==> src/rtl/result_writeback_ctrl.sv <==
// -----------------------------------------------------------------------------
// result_writeback_ctrl
//
// Drains a finished layer's output words from the local result memory to
// system memory. Each word is read from the local memory, captured one cycle
// later, and then offered as a single bus write until the bus accepts it.
// Only one local read is in flight at a time, so a word costs three cycles
// when the bus never stalls.
//
// Ports:
//   clk                 rising-edge clock
//   rst                 asynchronous, active-high reset
//   start               begin a transfer (sampled only while idle)
//   base_addr           destination byte address of word 0 (latched on start)
//   word_count          number of words to move (latched on start)
//   busy                high whenever a transfer is in progress
//   done                one-cycle pulse after the last word is accepted
//   read_result_signal  read enable to the local result memory
//   read_result_addr    local word address (word index modulo 2^LOCAL_AW)
//   read_result_data    local read data, valid the cycle after the read
//   wr_valid            bus write request valid
//   wr_addr             bus write byte address
//   wr_data             bus write data
//   wr_ready            bus accepts the request when wr_valid && wr_ready
// -----------------------------------------------------------------------------
module result_writeback_ctrl #(
  parameter int DATA_W   = 32,
  parameter int ADDR_W   = 32,
  parameter int LEN_W    = 16,
  parameter int LOCAL_AW = 10
) (
  input  logic                clk,
  input  logic                rst,
  input  logic                start,
  input  logic [ADDR_W-1:0]   base_addr,
  input  logic [LEN_W-1:0]    word_count,
  output logic                busy,
  output logic                done,
  output logic                read_result_signal,
  output logic [LOCAL_AW-1:0] read_result_addr,
  input  logic [DATA_W-1:0]   read_result_data,
  output logic                wr_valid,
  output logic [ADDR_W-1:0]   wr_addr,
  output logic [DATA_W-1:0]   wr_data,
  input  logic                wr_ready
);

  typedef enum logic [2:0] {
    S_IDLE = 3'd0,
    S_READ = 3'd1,
    S_CAP  = 3'd2,
    S_SEND = 3'd3,
    S_DONE = 3'd4
  } state_t;

  state_t              state;
  state_t              state_nxt;

  logic [LEN_W-1:0]    index_q;
  logic [LEN_W-1:0]    count_q;
  logic [ADDR_W-1:0]   base_q;
  logic [DATA_W-1:0]   data_q;

  logic                handshake;
  logic                last_word;

  // Byte address of word idx: base + idx*4, wrapping modulo 2^ADDR_W.
  function automatic logic [ADDR_W-1:0] word_byte_addr(
    input logic [ADDR_W-1:0] base,
    input logic [LEN_W-1:0]  idx
  );
    logic [ADDR_W-1:0] idx_ext;
    idx_ext = ADDR_W'(idx);
    return base + (idx_ext << 2);
  endfunction

  assign handshake = (state == S_SEND) && wr_ready;
  // count_q is never zero outside IDLE/DONE, so count_q-1 does not underflow
  // in the states where this is used.
  assign last_word = (index_q == (count_q - LEN_W'(1)));

  // ---- state register ----
  always_ff @(posedge clk or posedge rst) begin
    if (rst) begin
      state <= S_IDLE;
    end else begin
      state <= state_nxt;
    end
  end

  // ---- next-state logic ----
  always_comb begin
    state_nxt = state;
    case (state)
      S_IDLE: begin
        // The count is being latched in this same cycle, so decide on the
        // live input value.
        if (start) begin
          state_nxt = (word_count == '0) ? S_DONE : S_READ;
        end
      end
      S_READ: state_nxt = S_CAP;
      S_CAP:  state_nxt = S_SEND;
      S_SEND: begin
        if (handshake) begin
          state_nxt = last_word ? S_DONE : S_READ;
        end
      end
      S_DONE: state_nxt = S_IDLE;
      default: state_nxt = S_IDLE;
    endcase
  end

  // ---- output logic ----
  // Outputs decode the state register directly, so an asynchronous reset
  // drops every request at once without waiting for a clock edge.
  always_comb begin
    busy               = 1'b0;
    done               = 1'b0;
    read_result_signal = 1'b0;
    read_result_addr   = '0;
    wr_valid           = 1'b0;
    wr_addr            = '0;
    wr_data            = '0;
    case (state)
      S_READ: begin
        busy               = 1'b1;
        read_result_signal = 1'b1;
        read_result_addr   = index_q[LOCAL_AW-1:0];
      end
      S_CAP: begin
        busy = 1'b1;
      end
      S_SEND: begin
        // Everything here comes from registers that are frozen while in
        // SEND, so the request stays stable under backpressure.
        busy     = 1'b1;
        wr_valid = 1'b1;
        wr_addr  = word_byte_addr(base_q, index_q);
        wr_data  = data_q;
      end
      S_DONE: begin
        busy = 1'b1;
        done = 1'b1;
      end
      default: begin
        busy = 1'b0;
      end
    endcase
  end

  // ---- transfer bookkeeping and data capture ----
  always_ff @(posedge clk or posedge rst) begin
    if (rst) begin
      index_q <= '0;
      count_q <= '0;
      base_q  <= '0;
      data_q  <= '0;
    end else begin
      case (state)
        S_IDLE: begin
          if (start) begin
            base_q  <= base_addr;
            count_q <= word_count;
            index_q <= '0;
          end
        end
        S_CAP: begin
          data_q <= read_result_data;
        end
        S_SEND: begin
          if (handshake && !last_word) begin
            index_q <= index_q + LEN_W'(1);
          end
        end
        default: begin
          index_q <= index_q;
        end
      endcase
    end
  end

endmodule

==> config.mk <==
export PLATFORM = ihp-sg13g2
export DESIGN_NAME = result_writeback_ctrl
export DESIGN_NICKNAME = d
export VERILOG_FILES = /design/src/rtl/result_writeback_ctrl.sv
export SDC_FILE = /design/constraint.sdc
export NUM_CORES = 1
export LEC_CHECK = 0
export BUFFER_PORTS_ARGS = -buffer_cell sg13g2_buf_1
export CAP_MARGIN = 30
export CORE_ASPECT_RATIO = 1.5
export CORE_MARGIN = 25
export CORE_UTILIZATION = 60
export CTS_BUF_LIST = sg13g2_buf_8
export DETAILED_ROUTE_END_ITERATION = 6
export PLACE_DENSITY = 0.85
export SYNTH_ARGS = -nofsm -noshare
export SYNTH_HDL_FRONTEND = slang
export SYNTH_SLANG_ARGS = --single-unit
==> constraint.sdc <==
create_clock -name clk -period 3.6 [get_ports clk]
set_input_delay 0.72 -clock clk [delete_from_list [all_inputs] [get_ports clk]]
set_output_delay 0.72 -clock clk [all_outputs]
set_load 0.01 [all_outputs]
# After elaboration in Yosys (flattened, before gate mapping)
# Cells that the tools add are included.
[totals]
regBits = 99
inputBits = 84
word_cells = 41
out_inout_bits = 78
[classes]
n_mux = 15
eq_ne = 8
reduce_logical = 10
n_addsub = 3
[ops]
columns = ["op", "count"]
rows = [
  ["two-way mux 32 bit", 2],
  ["adder 32 x 18 -> 32 bit", 1],
  ["two-way mux 16 bit", 2],
  ["one-hot mux 16 bit (2 select lines)", 1],
  ["adder 16 x 1 -> 16 bit (second input constant)", 1],
  ["equality test 16 bit", 1],
  ["zero test 16 bit", 1],
  ["subtractor 16 x 1 -> 16 bit (second input constant)", 1],
  ["two-way mux 3 bit", 4],
  ["one-hot mux 3 bit (4 select lines)", 1],
  ["two-way mux 10 bit", 1],
  ["equality test 3 x 2 -> 1 bit (second input constant)", 2],
  ["two-way mux 1 bit", 4],
  ["inequality test 2 bit (second input constant)", 2],
  ["AND reduction 2 bit", 2],
  ["OR reduction 4 bit", 1],
  ["equality test 3 x 1 -> 1 bit (second input constant)", 1],
  ["equality test 3 bit (second input constant)", 1],
  ["zero test 3 bit", 1],
  ["AND reduction 3 bit", 1],
  ["logical AND 1 bit", 2],
  ["inequality test 2 x 1 -> 1 bit (second input constant)", 1],
  ["nonzero test 2 bit", 1],
  ["zero test 1 bit", 1],
]

# Logic depth before layout (Yosys ltp)
# Gate-level depths: netlist of the first run.
[depth]
ltp_word = 6
depth_mapped = 14
mapped_depth_nobuf = 10

# Least setup slack after synthesis of the first run
# OpenSTA, ideal clock, no wires.
[synth_timing]
kind = "reg2out"
start = "register index_q[1]"
end = "output port wr_addr[22]"
stages_incl_launch_ff = 15
t_arrival_ps = 2003
path_slack_ps = 877
path_buffers = 4
cell_sequence = "dfrbpq_1 -> buf_16 -> a22oi_1 -> o21ai_1 -> a221oi_1 -> nand3b_1 -> a221oi_1 -> nor4_1 -> or4_1 -> buf_4 -> a221oi_1 -> buf_4 -> buf_16 -> nand3_1 -> a21oi_1"
[synth_via]
elab_chain_cells = 2
[synth_lines]
columns = ["item", "line_no", "text"]
rows = [
  ["start, declared", "59", "logic [LEN_W-1:0] index_q;"],
  ["start signal, assigned", "173", "index_q <= index_q + LEN_W'(1);"],
  ["start signal, assigned", "177", "index_q <= index_q;"],
  ["adder 32 x 18 -> 32 bit", "74", "return base + (idx_ext << 2);"],
  ["two-way mux 32 bit", "125", "case (state)"],
  ["end, declared", "43", "output logic [ADDR_W-1:0] wr_addr,"],
]
# No other way between the ends.

# Worst setup path in the final report of the first run
[layout_timing]
start = "register index_q[5]"
end = "output port wr_addr[23]"
# Same word-level chain as after synthesis.

==> flow_summary.ini, run 1 <==
[worst_setup_path]
worstSetupPathType = reg2out
r2r_setup_slack_ns = 1.09
endpoint_kind = output port
rr_startpoint = count_q[1]$_DFFE_PP0P_
worst_ep_arrival_time_ns = 2.61
crit_fanout = 8
setup.worst_path.start_class = flop
cp_data_required_time_ns = 2.88
worstReg2RegEnd = index_q[14]$_DFFE_PP0P_
r2r_cells = 11

[cts]
clkTransAtPathRegs_ns = 0.03
h-tree-depth = 4
cts.sinks = 99
cts_resized = 0
cts_tree = done
clockBufferDepth = 2
insertion_delay_ns = 0.23
cts_root_buf = buf_8
numCtsBuffers = 17

[synthesis]
synth_seq_cells = 99
yosys_warnings = 1
netlist_top_cells_area = dfrbpq_1, mux2_1, xnor2_1
postSynthAreaPerCell_um2 = 16.18
synth_ff_type = dfrbpq_1
syn_nets = 762
synth.cell_area_mm2 = 0.01097
synthDistinctLibCells = 31
synth_top_area_share_pct = 44.21
synth_top_cell_by_area = dfrbpq_1
synth_seq_area_share_pct = 44.21
syn_inst = 678

[place]
portBuffers = 161
dpl_worst_slack_ns = 0.3949
place_inst = 844
gp_congestion = 0.6079
dp_hpwl_mm = 19.85

[flow_run]
cap_violations = 0

[pwr]
power_density_mw_per_mm2 = 378.9
leakage_nw = 410.9
p_total_mw = 4.764
vdd_drop_max_uv = 5981

[worst_hold_path]
holdCritPathClass = reg2reg
hold_depth = 1
hold_start = base_q[0]$_DFFE_PP0P_
holdPathEnd = base_q[0]$_DFFE_PP0P_

[floorplan]
taps = 0
die-area_mm2 = 0.03458
die_x_um = 160.4
start_util_pct = 61.40
fp-row-count = 43
ios = 162
die_y_um = 215.6
coreArea_mm2 = 0.01787

[global_route]
grt_pass1_vias = 5150
antenna_found_initial = 0
grt_max_degree = 17
grt_overflow_total = 0
grt_pass1_wl_mm = 36.04
grt_use_total_pct = 9.295

[timing]
clock_skew_ns = 0.008035
max_freq_ghz = 0.3002
slew_violations = 0
fin_crit_sh_pct = 92.52
drv_fanout = 1
min_period_ns = 3.331
slew_headroom_pct = 84.64
finalHoldViolCount = 0
setup_viol = 0
setup-tns-final_ns = 0
worst_pin_slew_ns = 0.3851
rsz0062_at_grt = false
worst_slack_ns = 0.2691

[routing]
wl_mm = 23.63
via_per_inst = 6.087
drt_pre_antenna_iters = 5
vias = 5344
drt_iter0_markers = 460
ant_nets = 0
wl_per_cell_um = 26.92
drc = 0

[outcome]
violations = fanout limit
status = finished, violations left

[finish]
final-seq-area_mm2 = 0.004850
n_antenna_cell = 0
multi_input_area_mm2 = 0.005441
final_nets = 951
drive_gt1_share_pct = 2.392
layoutNonFillerInstCount = 878
fill_cells = 795
syn_to_final_growth_pct = 14.64
-- critical path, cell delays in order, from the launching register on --
cell and delay [ns]:
dfrbpq_1 0.19, buf_1 0.17, a22oi_1 0.12, o21ai_1 0.13, a21o_1 0.11, nand3b_1 0.16
a221oi_1 0.25, nor4_1 0.11, or4_1 0.28, a221oi_1 0.16, buf_1 0.19, buf_1 0.19
nand3_1 0.11, a21oi_1 0.10, buf_1 0.11
-- cell usage after synthesis, types with 11 or more instances --
cell	instances
dfrbpq_1	99
mux2_1	70
and2_1	61
nor2_1	53
nand2_1	51
buf_1	45
o21ai_1	41
xnor2_1	41
inv_1	35
a21oi_1	29
nor3_1	23
nand3_1	16
xor2_1	14
nor4_1	13
a21o_1	11
a221oi_1	11
-- power breakdown --
group,internal (mW),switching [mW]
clock network,0.355,0.272
registers,2.14,0.239
logic,0.836,0.919
total,3.33,1.43
-- cell families (layout without fill, tap and decap cells) --
kind of cell              Yosys count  after routing  share of synthesized area, %
muxes                              70             70                         11.58
xor gates and xnor gates           55             55                         7.278
DFF                                99             99                         44.21
and+or+nand+nor                   270            270                         21.83
buffers and inverters              88            288                         6.186
AOI/OAI and AO/OA                  96             96                         8.914
-- worst max-delay path by stage --
stage                                 startpoint           to  slack (ns)  cells past startpoint
after floorplan           index_q[1]$_DFFE_PP0P_  wr_addr[22]        0.88                     14
after global placement    index_q[0]$_DFFE_PP0P_  wr_addr[25]        0.47                     13
after detailed placement  index_q[0]$_DFFE_PP0P_  wr_addr[25]        0.39                     13
after CTS                 index_q[0]$_DFFE_PP0P_  wr_addr[25]        0.14                     13
after global routing      index_q[8]$_DFFE_PP0P_  wr_addr[23]        0.05                     12
final                     index_q[5]$_DFFE_PP0P_  wr_addr[23]        0.27                     14
-- cell type report --
cell class / instances / area share [%]
Multi-Input combinational cell: 491 / 43.27
Sequential cell: 99 / 38.57
Timing Repair Buffer: 223 / 12.90
Clock buffer: 17 / 3.189
Inverter: 35 / 1.515
Clock inverter: 13 / 0.5627
-- sequential cells by signal, summed over array words and instances (netlist names) --
register	cells
count_q	16
base_q	32
index_q	16
state	3
data_q	32
-- routing by layer --
| metal | vias to the layer above | routed length, µm | global-route usage (%) |
|---|---|---|---|
| Metal1 | 2762 | - | - |
| Metal2 | 2365 | 12160 | 24.61 |
| Metal3 | 209 | 10060 | 13.59 |
| Metal4 | 8 | 1351 | 0.4535 |
| Metal5 | - | 55 | 0 |
-- layout by cell type, fill, tap and decap left out, types with 13 or more instances in the layout --
cell	count
nand2_1	51
dfrbpq_1	99
mux2_1	70
xor2_1	14
buf_1	221
buf_8	17
nor4_1	13
nand3_1	16
and2_1	61
a21oi_1	29
o21ai_1	41
xnor2_1	41
nor2_1	53
inv_1	48
nor3_1	23
-- timing repair --
item | CTS | global route
hold buffers | 0 | 0
setup buffers | 0 | 4
setup endpoints to repair | 0 | 4
endpoints found under the hold margin | 0 | 0
-- through the flow --
stage               utilization [%]  hold WS [ns]  cell area [µm²]
CTS                           70.20        0.3207            12540
floorplan                         -        0.2898            10970
global route                  70.39        0.3244            12580
detailed placement            67.56        0.3094            12070
finish                        70.39        0.3165            12580
global placement              67.56        0.3073            12070
No activity file was read; power rests on OpenSTA's default activity.
==> inputs of run 2 (changes only) <==
--- a/config.mk
+++ b/config.mk
@@ -12,7 +12,7 @@
 export CORE_UTILIZATION = 60
 export CTS_BUF_LIST = sg13g2_buf_8
 export DETAILED_ROUTE_END_ITERATION = 6
-export PLACE_DENSITY = 0.85
+export PLACE_DENSITY_LB_ADDON = 0.15
 export SYNTH_ARGS = -nofsm -noshare
 export SYNTH_HDL_FRONTEND = slang
 export SYNTH_SLANG_ARGS = --single-unit
==> run 2 against run 1 <==
  * The flow still finishes with violations (fanout limit)
  * Clock skew is 0.0044 ns lower
  * Critical path depth unchanged
  * Clock power up 0.6%
  * Core utilization is 0.061 points higher
==> flow_summary.ini, run 2 (synthesized netlist as in run 1, its figures left out) <==
[place]
gp_congestion = 0.6210
dp_hpwl_mm = 20.07
portBuffers = 161

[global_route]
grt_max_degree = 17
grt_overflow_total = 0
grt_pass1_wl_mm = 36.68
use_metal4_pct = 0.2667
metal3_usage_pct = 14.23
globalRoutemetal2Util_pct = 24.87
grt_busiest_layer = Metal2
grt_use_total_pct = 9.496
grt_pass1_vias = 5345
antenna_found_initial = 0

[pwr]
vdd_drop_max_uv = 9449
p_total_mw = 4.758
power_density_mw_per_mm2 = 378.0
leakage_nw = 401.3

[cts]
insertion_delay_ns = 0.23
clkTransAtPathRegs_ns = 0.03
postCtsHoldBufs = 0
cts_tree = done
numCtsBuffers = 17
cts.sinks = 99
h-tree-depth = 4
cts_root_buf = buf_8
clockBufferDepth = 2

[finish]
reg_top3 = base_q (32), data_q (32)
multi_input_area_mm2 = 0.005441
final_nets = 952
fill_cells = 839
final_common_cell = buf_1
n_antenna_cell = 0
final-seq-area_mm2 = 0.004850
layout_common_cells = buf_1, dfrbpq_1, mux2_1, and2_1, nor2_1
syn_to_final_growth_pct = 14.74
drive_gt1_share_pct = 2.617

[timing]
rsz0062_at_grt = false
worst_pin_slew_ns = 0.8279
slew_headroom_pct = 66.98
clock_skew_ns = 0.003635
slew_violations = 0
fin_crit_sh_pct = 92.05
max_freq_ghz = 0.3018
setup-tns-final_ns = 0
finalHoldViolCount = 0
setup_viol = 0
drv_fanout = 1
min_period_ns = 3.314

[floorplan]
die_y_um = 215.6
fp-row-count = 43
die_x_um = 160.4
taps = 0
coreArea_mm2 = 0.01787
ios = 162
start_util_pct = 61.40
die-area_mm2 = 0.03458

[outcome]
status = finished, violations left
violations = fanout limit

[routing]
drt_pre_antenna_iters = 4
ant_nets = 0
via_per_inst = 6.043
wl_mm = 24.04
drt_iter0_markers = 354
wl_per_cell_um = 27.35
drc = 0
vias = 5312

[worst_setup_path]
cp_data_required_time_ns = 2.88
crit_fanout = 8
endpoint_kind = output port
worst_ep_arrival_time_ns = 2.59
setup.worst_path.start_class = flop
worstSetupPathType = reg2out

[flow_run]
cap_violations = 0

[worst_hold_path]
holdCritPathClass = reg2reg
[run 2: cell types whose count changed in the layout (fill, tap and decap cells not counted)]
cell   change
buf_1      -1
buf_2      +2
[run 2: final timing paths]
kind                                         from  cells after the start                      end  slack [ns]
max in group asynchronous                     rst                      5   index_q[7]$_DFFE_PP0P_        2.05
max                         base_q[3]$_DFFE_PP0P_                     14              wr_addr[23]        0.29
min in group asynchronous                     rst                      2   data_q[21]$_DFFE_PP0P_        0.81
min reg2reg                data_q[28]$_DFFE_PP0P_                      1   data_q[28]$_DFFE_PP0P_        0.32
min                        data_q[28]$_DFFE_PP0P_                      1   data_q[28]$_DFFE_PP0P_        0.32
max reg2reg                count_q[1]$_DFFE_PP0P_                     11  index_q[14]$_DFFE_PP0P_        1.02
[run 2: per-layer routing]
metal / vias up / wire length [µm]
Metal5: - / 16
Metal3: 183 / 10510
Metal4: 3 / 1136
Metal2: 2363 / 12380
Metal1: 2763 / -
[run 2: area by class of cell]
class,count,share of cell area (%)
clock inverters,13,0.5622
clock buffers,17,3.186
repair buffers,224,12.97
inverters,35,1.514
multi-input cells,491,43.23
flip-flops and latches,99,38.53
[run 2: report_power, final]
group | switching, mW | internal, mW
Clock | 0.276 | 0.355
Combinational | 0.912 | 0.831
Sequential | 0.240 | 2.14
[run 2: through the flow]
step / utilization [%] / instance area (µm²) / hold slack [ns] / instances / worst slack (ns)
floorplan: - / 10970 / 0.2898 / 678 / 0.8770
global placement: 67.66 / 12090 / 0.3090 / 846 / 0.5946
detailed placement: 67.66 / 12090 / 0.3089 / 846 / 0.4387
CTS: 70.30 / 12560 / 0.3211 / 876 / 0.1629
global route: 70.45 / 12590 / 0.3269 / 879 / 0.08512
finish: 70.45 / 12590 / 0.3173 / 879 / 0.2864
[run 2: worst max-delay path, cell delays in order, from the launching register on]
cell,delay [ns]
dfrbpq_1,0.22
a22oi_1,0.12
o21ai_1,0.25
a221oi_1,0.15
nand3b_1,0.23
a221oi_1,0.17
buf_2,0.13
nor4_1,0.05
or4_1,0.25
a221oi_1,0.16
buf_2,0.13
buf_1,0.16
a21o_1,0.15
a21oi_1,0.07
buf_1,0.11
[run 2: repair_timing]
action                                  4_1_cts  5_1_grt
setup buffers                                 0        3
gates resized for setup                       0        0
endpoints found under the setup margin        0        8
==> inputs of run 3 (changes only) <==
--- a/config.mk
+++ b/config.mk
@@ -5,11 +5,12 @@
 export SDC_FILE = /design/constraint.sdc
 export NUM_CORES = 1
 export LEC_CHECK = 0
+export ABC_CLOCK_PERIOD_IN_PS = 3600
 export BUFFER_PORTS_ARGS = -buffer_cell sg13g2_buf_1
 export CAP_MARGIN = 30
 export CORE_ASPECT_RATIO = 1.5
 export CORE_MARGIN = 25
-export CORE_UTILIZATION = 60
+export CORE_UTILIZATION = 31
 export CTS_BUF_LIST = sg13g2_buf_8
 export DETAILED_ROUTE_END_ITERATION = 6
 export PLACE_DENSITY_LB_ADDON = 0.15
==> run 3 against run 2 <==
  * The flow still finishes with violations (fanout limit)
  * Clock skew up 0.0014 ns
  * Final cell count did not move
  * Via count shrank 5.3%
  * Maximum frequency is 0.42% lower
  * Global-route usage shrank 3.3 points
  * Final area is the same
  * Sequential share of layout area did not move
  * Flip-flop and latch count unchanged
  * Critical path depth unchanged
  * Non-clock buffer count unchanged
  * Count of clock-buffer cells in the layout unchanged
  * Critical path type unchanged
  * Critical endpoint is now wr_addr[26]
  * Largest cell class unchanged
  * Largest power group unchanged
==> flow_summary.ini, run 3 (synthesized netlist as in run 1, its figures left out) <==
[outcome]
status = finished, violations left
violations = fanout limit

[routing]
drt_pre_antenna_iters = 4
drt_iter0_markers = 171
top_layer = Metal4
wl_per_cell_um = 29.74
drc = 0
vias = 5029
wl_metal2_mm = 14.40
wl_mm = 26.14
wl_metal4_um = 446
ant_nets = 0
via_per_inst = 5.721
metal3_length_mm = 11.29

[worst_setup_path]
crit_fanout = 8
worstSetupPathType = reg2out
setup.worst_path.start_class = flop
rr_startpoint = count_q[1]$_DFFE_PP0P_
r2r_cells = 11
r2r_setup_slack_ns = 1.26
worstReg2RegEnd = index_q[3]$_DFFE_PP0P_
endpoint_kind = output port
cp_data_required_time_ns = 2.88
worst_ep_arrival_time_ns = 2.61

[place]
portBuffers = 161
place_area_mm2 = 0.01208
place_inst = 845
dpl_worst_slack_ns = 0.2921
dp_hpwl_mm = 21.70
gp_congestion = 0.5780

[cts]
clockBufferDepth = 2
insertion_delay_ns = 0.23
postCtsHoldBufs = 0
cts.sinks = 99
numCtsBuffers = 17
cts_root_buf = buf_8
clkTransAtPathRegs_ns = 0.03
cts_tree = done
h-tree-depth = 4

[finish]
final_nets = 952
layout_common_cells = buf_1, dfrbpq_1, mux2_1, and2_1, nor2_1
layoutNonFillerInstCount = 879
post-route-cell-area_mm2 = 0.01259
drive_gt1_share_pct = 2.617
syn_to_final_growth_pct = 14.74
n_antenna_cell = 0
final_common_cell = buf_1
reg_top3 = base_q (32), data_q (32)

[timing]
slew_violations = 0
min_period_ns = 3.328
drv_fanout = 1
worst_pin_slew_ns = 0.8887
worst_slack_ns = 0.2725
max_freq_ghz = 0.3005
fin_crit_sh_pct = 92.43
clock_skew_ns = 0.005072
setup_viol = 0
slew_headroom_pct = 64.56
finalHoldViolCount = 0

[floorplan]
fp-row-count = 60
die_y_um = 280.4
start_util_pct = 31.59
ios = 162
die-area_mm2 = 0.05709
coreArea_mm2 = 0.03473
taps = 0
die_x_um = 203.6

[global_route]
grt_overflow_total = 0
grt_pass1_wl_mm = 38.99
antenna_found_initial = 0
grt_use_total_pct = 6.150
grt_max_degree = 17
grt_pass1_vias = 5364

[worst_hold_path]
hold_depth = 1
hold_start = data_q[0]$_DFFE_PP0P_
holdCritPathClass = reg2reg
holdPathEnd = data_q[0]$_DFFE_PP0P_

[pwr]
power_density_mw_per_mm2 = 379.9
vdd_drop_max_uv = 6617
leakage_nw = 1422

[flow_run]
cap_violations = 0
run 3: cell counts in the layout (fill, tap and decap cells not counted):
No cell type changed its count.
run 3: worst max-delay path: stages, from the launching register on:
cell and delay (ns):
dfrbpq_1 0.24, a22oi_1 0.10, o21ai_1 0.12, buf_2 0.14, a221oi_1 0.09, nand3b_1 0.20
a221oi_1 0.29, nor4_1 0.11, or4_1 0.29, a221oi_1 0.17, buf_2 0.17, buf_2 0.15
nand3_1 0.10, a21oi_1 0.10, buf_1 0.11
run 3: worst max path at each step:
| stage | startpoint | end | cells past startpoint |
|---|---|---|---|
| floorplan | index_q[1]$_DFFE_PP0P_ | wr_addr[22] | 14 |
| global placement | index_q[0]$_DFFE_PP0P_ | wr_addr[26] | 13 |
| detailed placement | index_q[0]$_DFFE_PP0P_ | wr_addr[26] | 13 |
| CTS | index_q[0]$_DFFE_PP0P_ | wr_addr[26] | 13 |
| global route | index_q[0]$_DFFE_PP0P_ | wr_addr[26] | 14 |
| finish | index_q[0]$_DFFE_PP0P_ | wr_addr[26] | 14 |
run 3: what timing repair did:
item,4_1_cts,5_1_grt
endpoints found under the hold margin,0,0
resized for setup,0,2
endpoints found under the setup margin,0,8
setup buffers,0,4
run 3: metal layers:
layer	GRT usage [%]	vias up
Metal5	0	-
Metal4	0.03902	0
Metal3	9.361	42
Metal2	15.97	2240
Metal1	-	2747
run 3: layout make-up:
type | count | area (µm²)
Clock buffer | 17 | 401.0
Timing Repair Buffer | 224 | 1633
Multi-Input combinational cell | 491 | 5441
Fill cell | 2304 | 22140
Clock inverter | 13 | 70.76
Sequential cell | 99 | 4850
Inverter | 35 | 190.5
run 3: where the power goes:
part	internal, mW	switching (mW)
registers	2.14	0.230
clock network	0.355	0.292
logic	0.840	0.920
total	3.34	1.44
run 3: metrics by stage:
stage                     setup TNS, ns  utilization (%)  power, mW  hold WS, ns
after global routing           -0.03545            36.24      5.129       0.3299
after global placement                0            34.79      4.189       0.3086
after detailed placement              0            34.79      4.176       0.3083
after floorplan                       0                -      3.576       0.2898
final                                 0            36.24      4.781       0.3167
after CTS                             0            36.14      4.849       0.3209
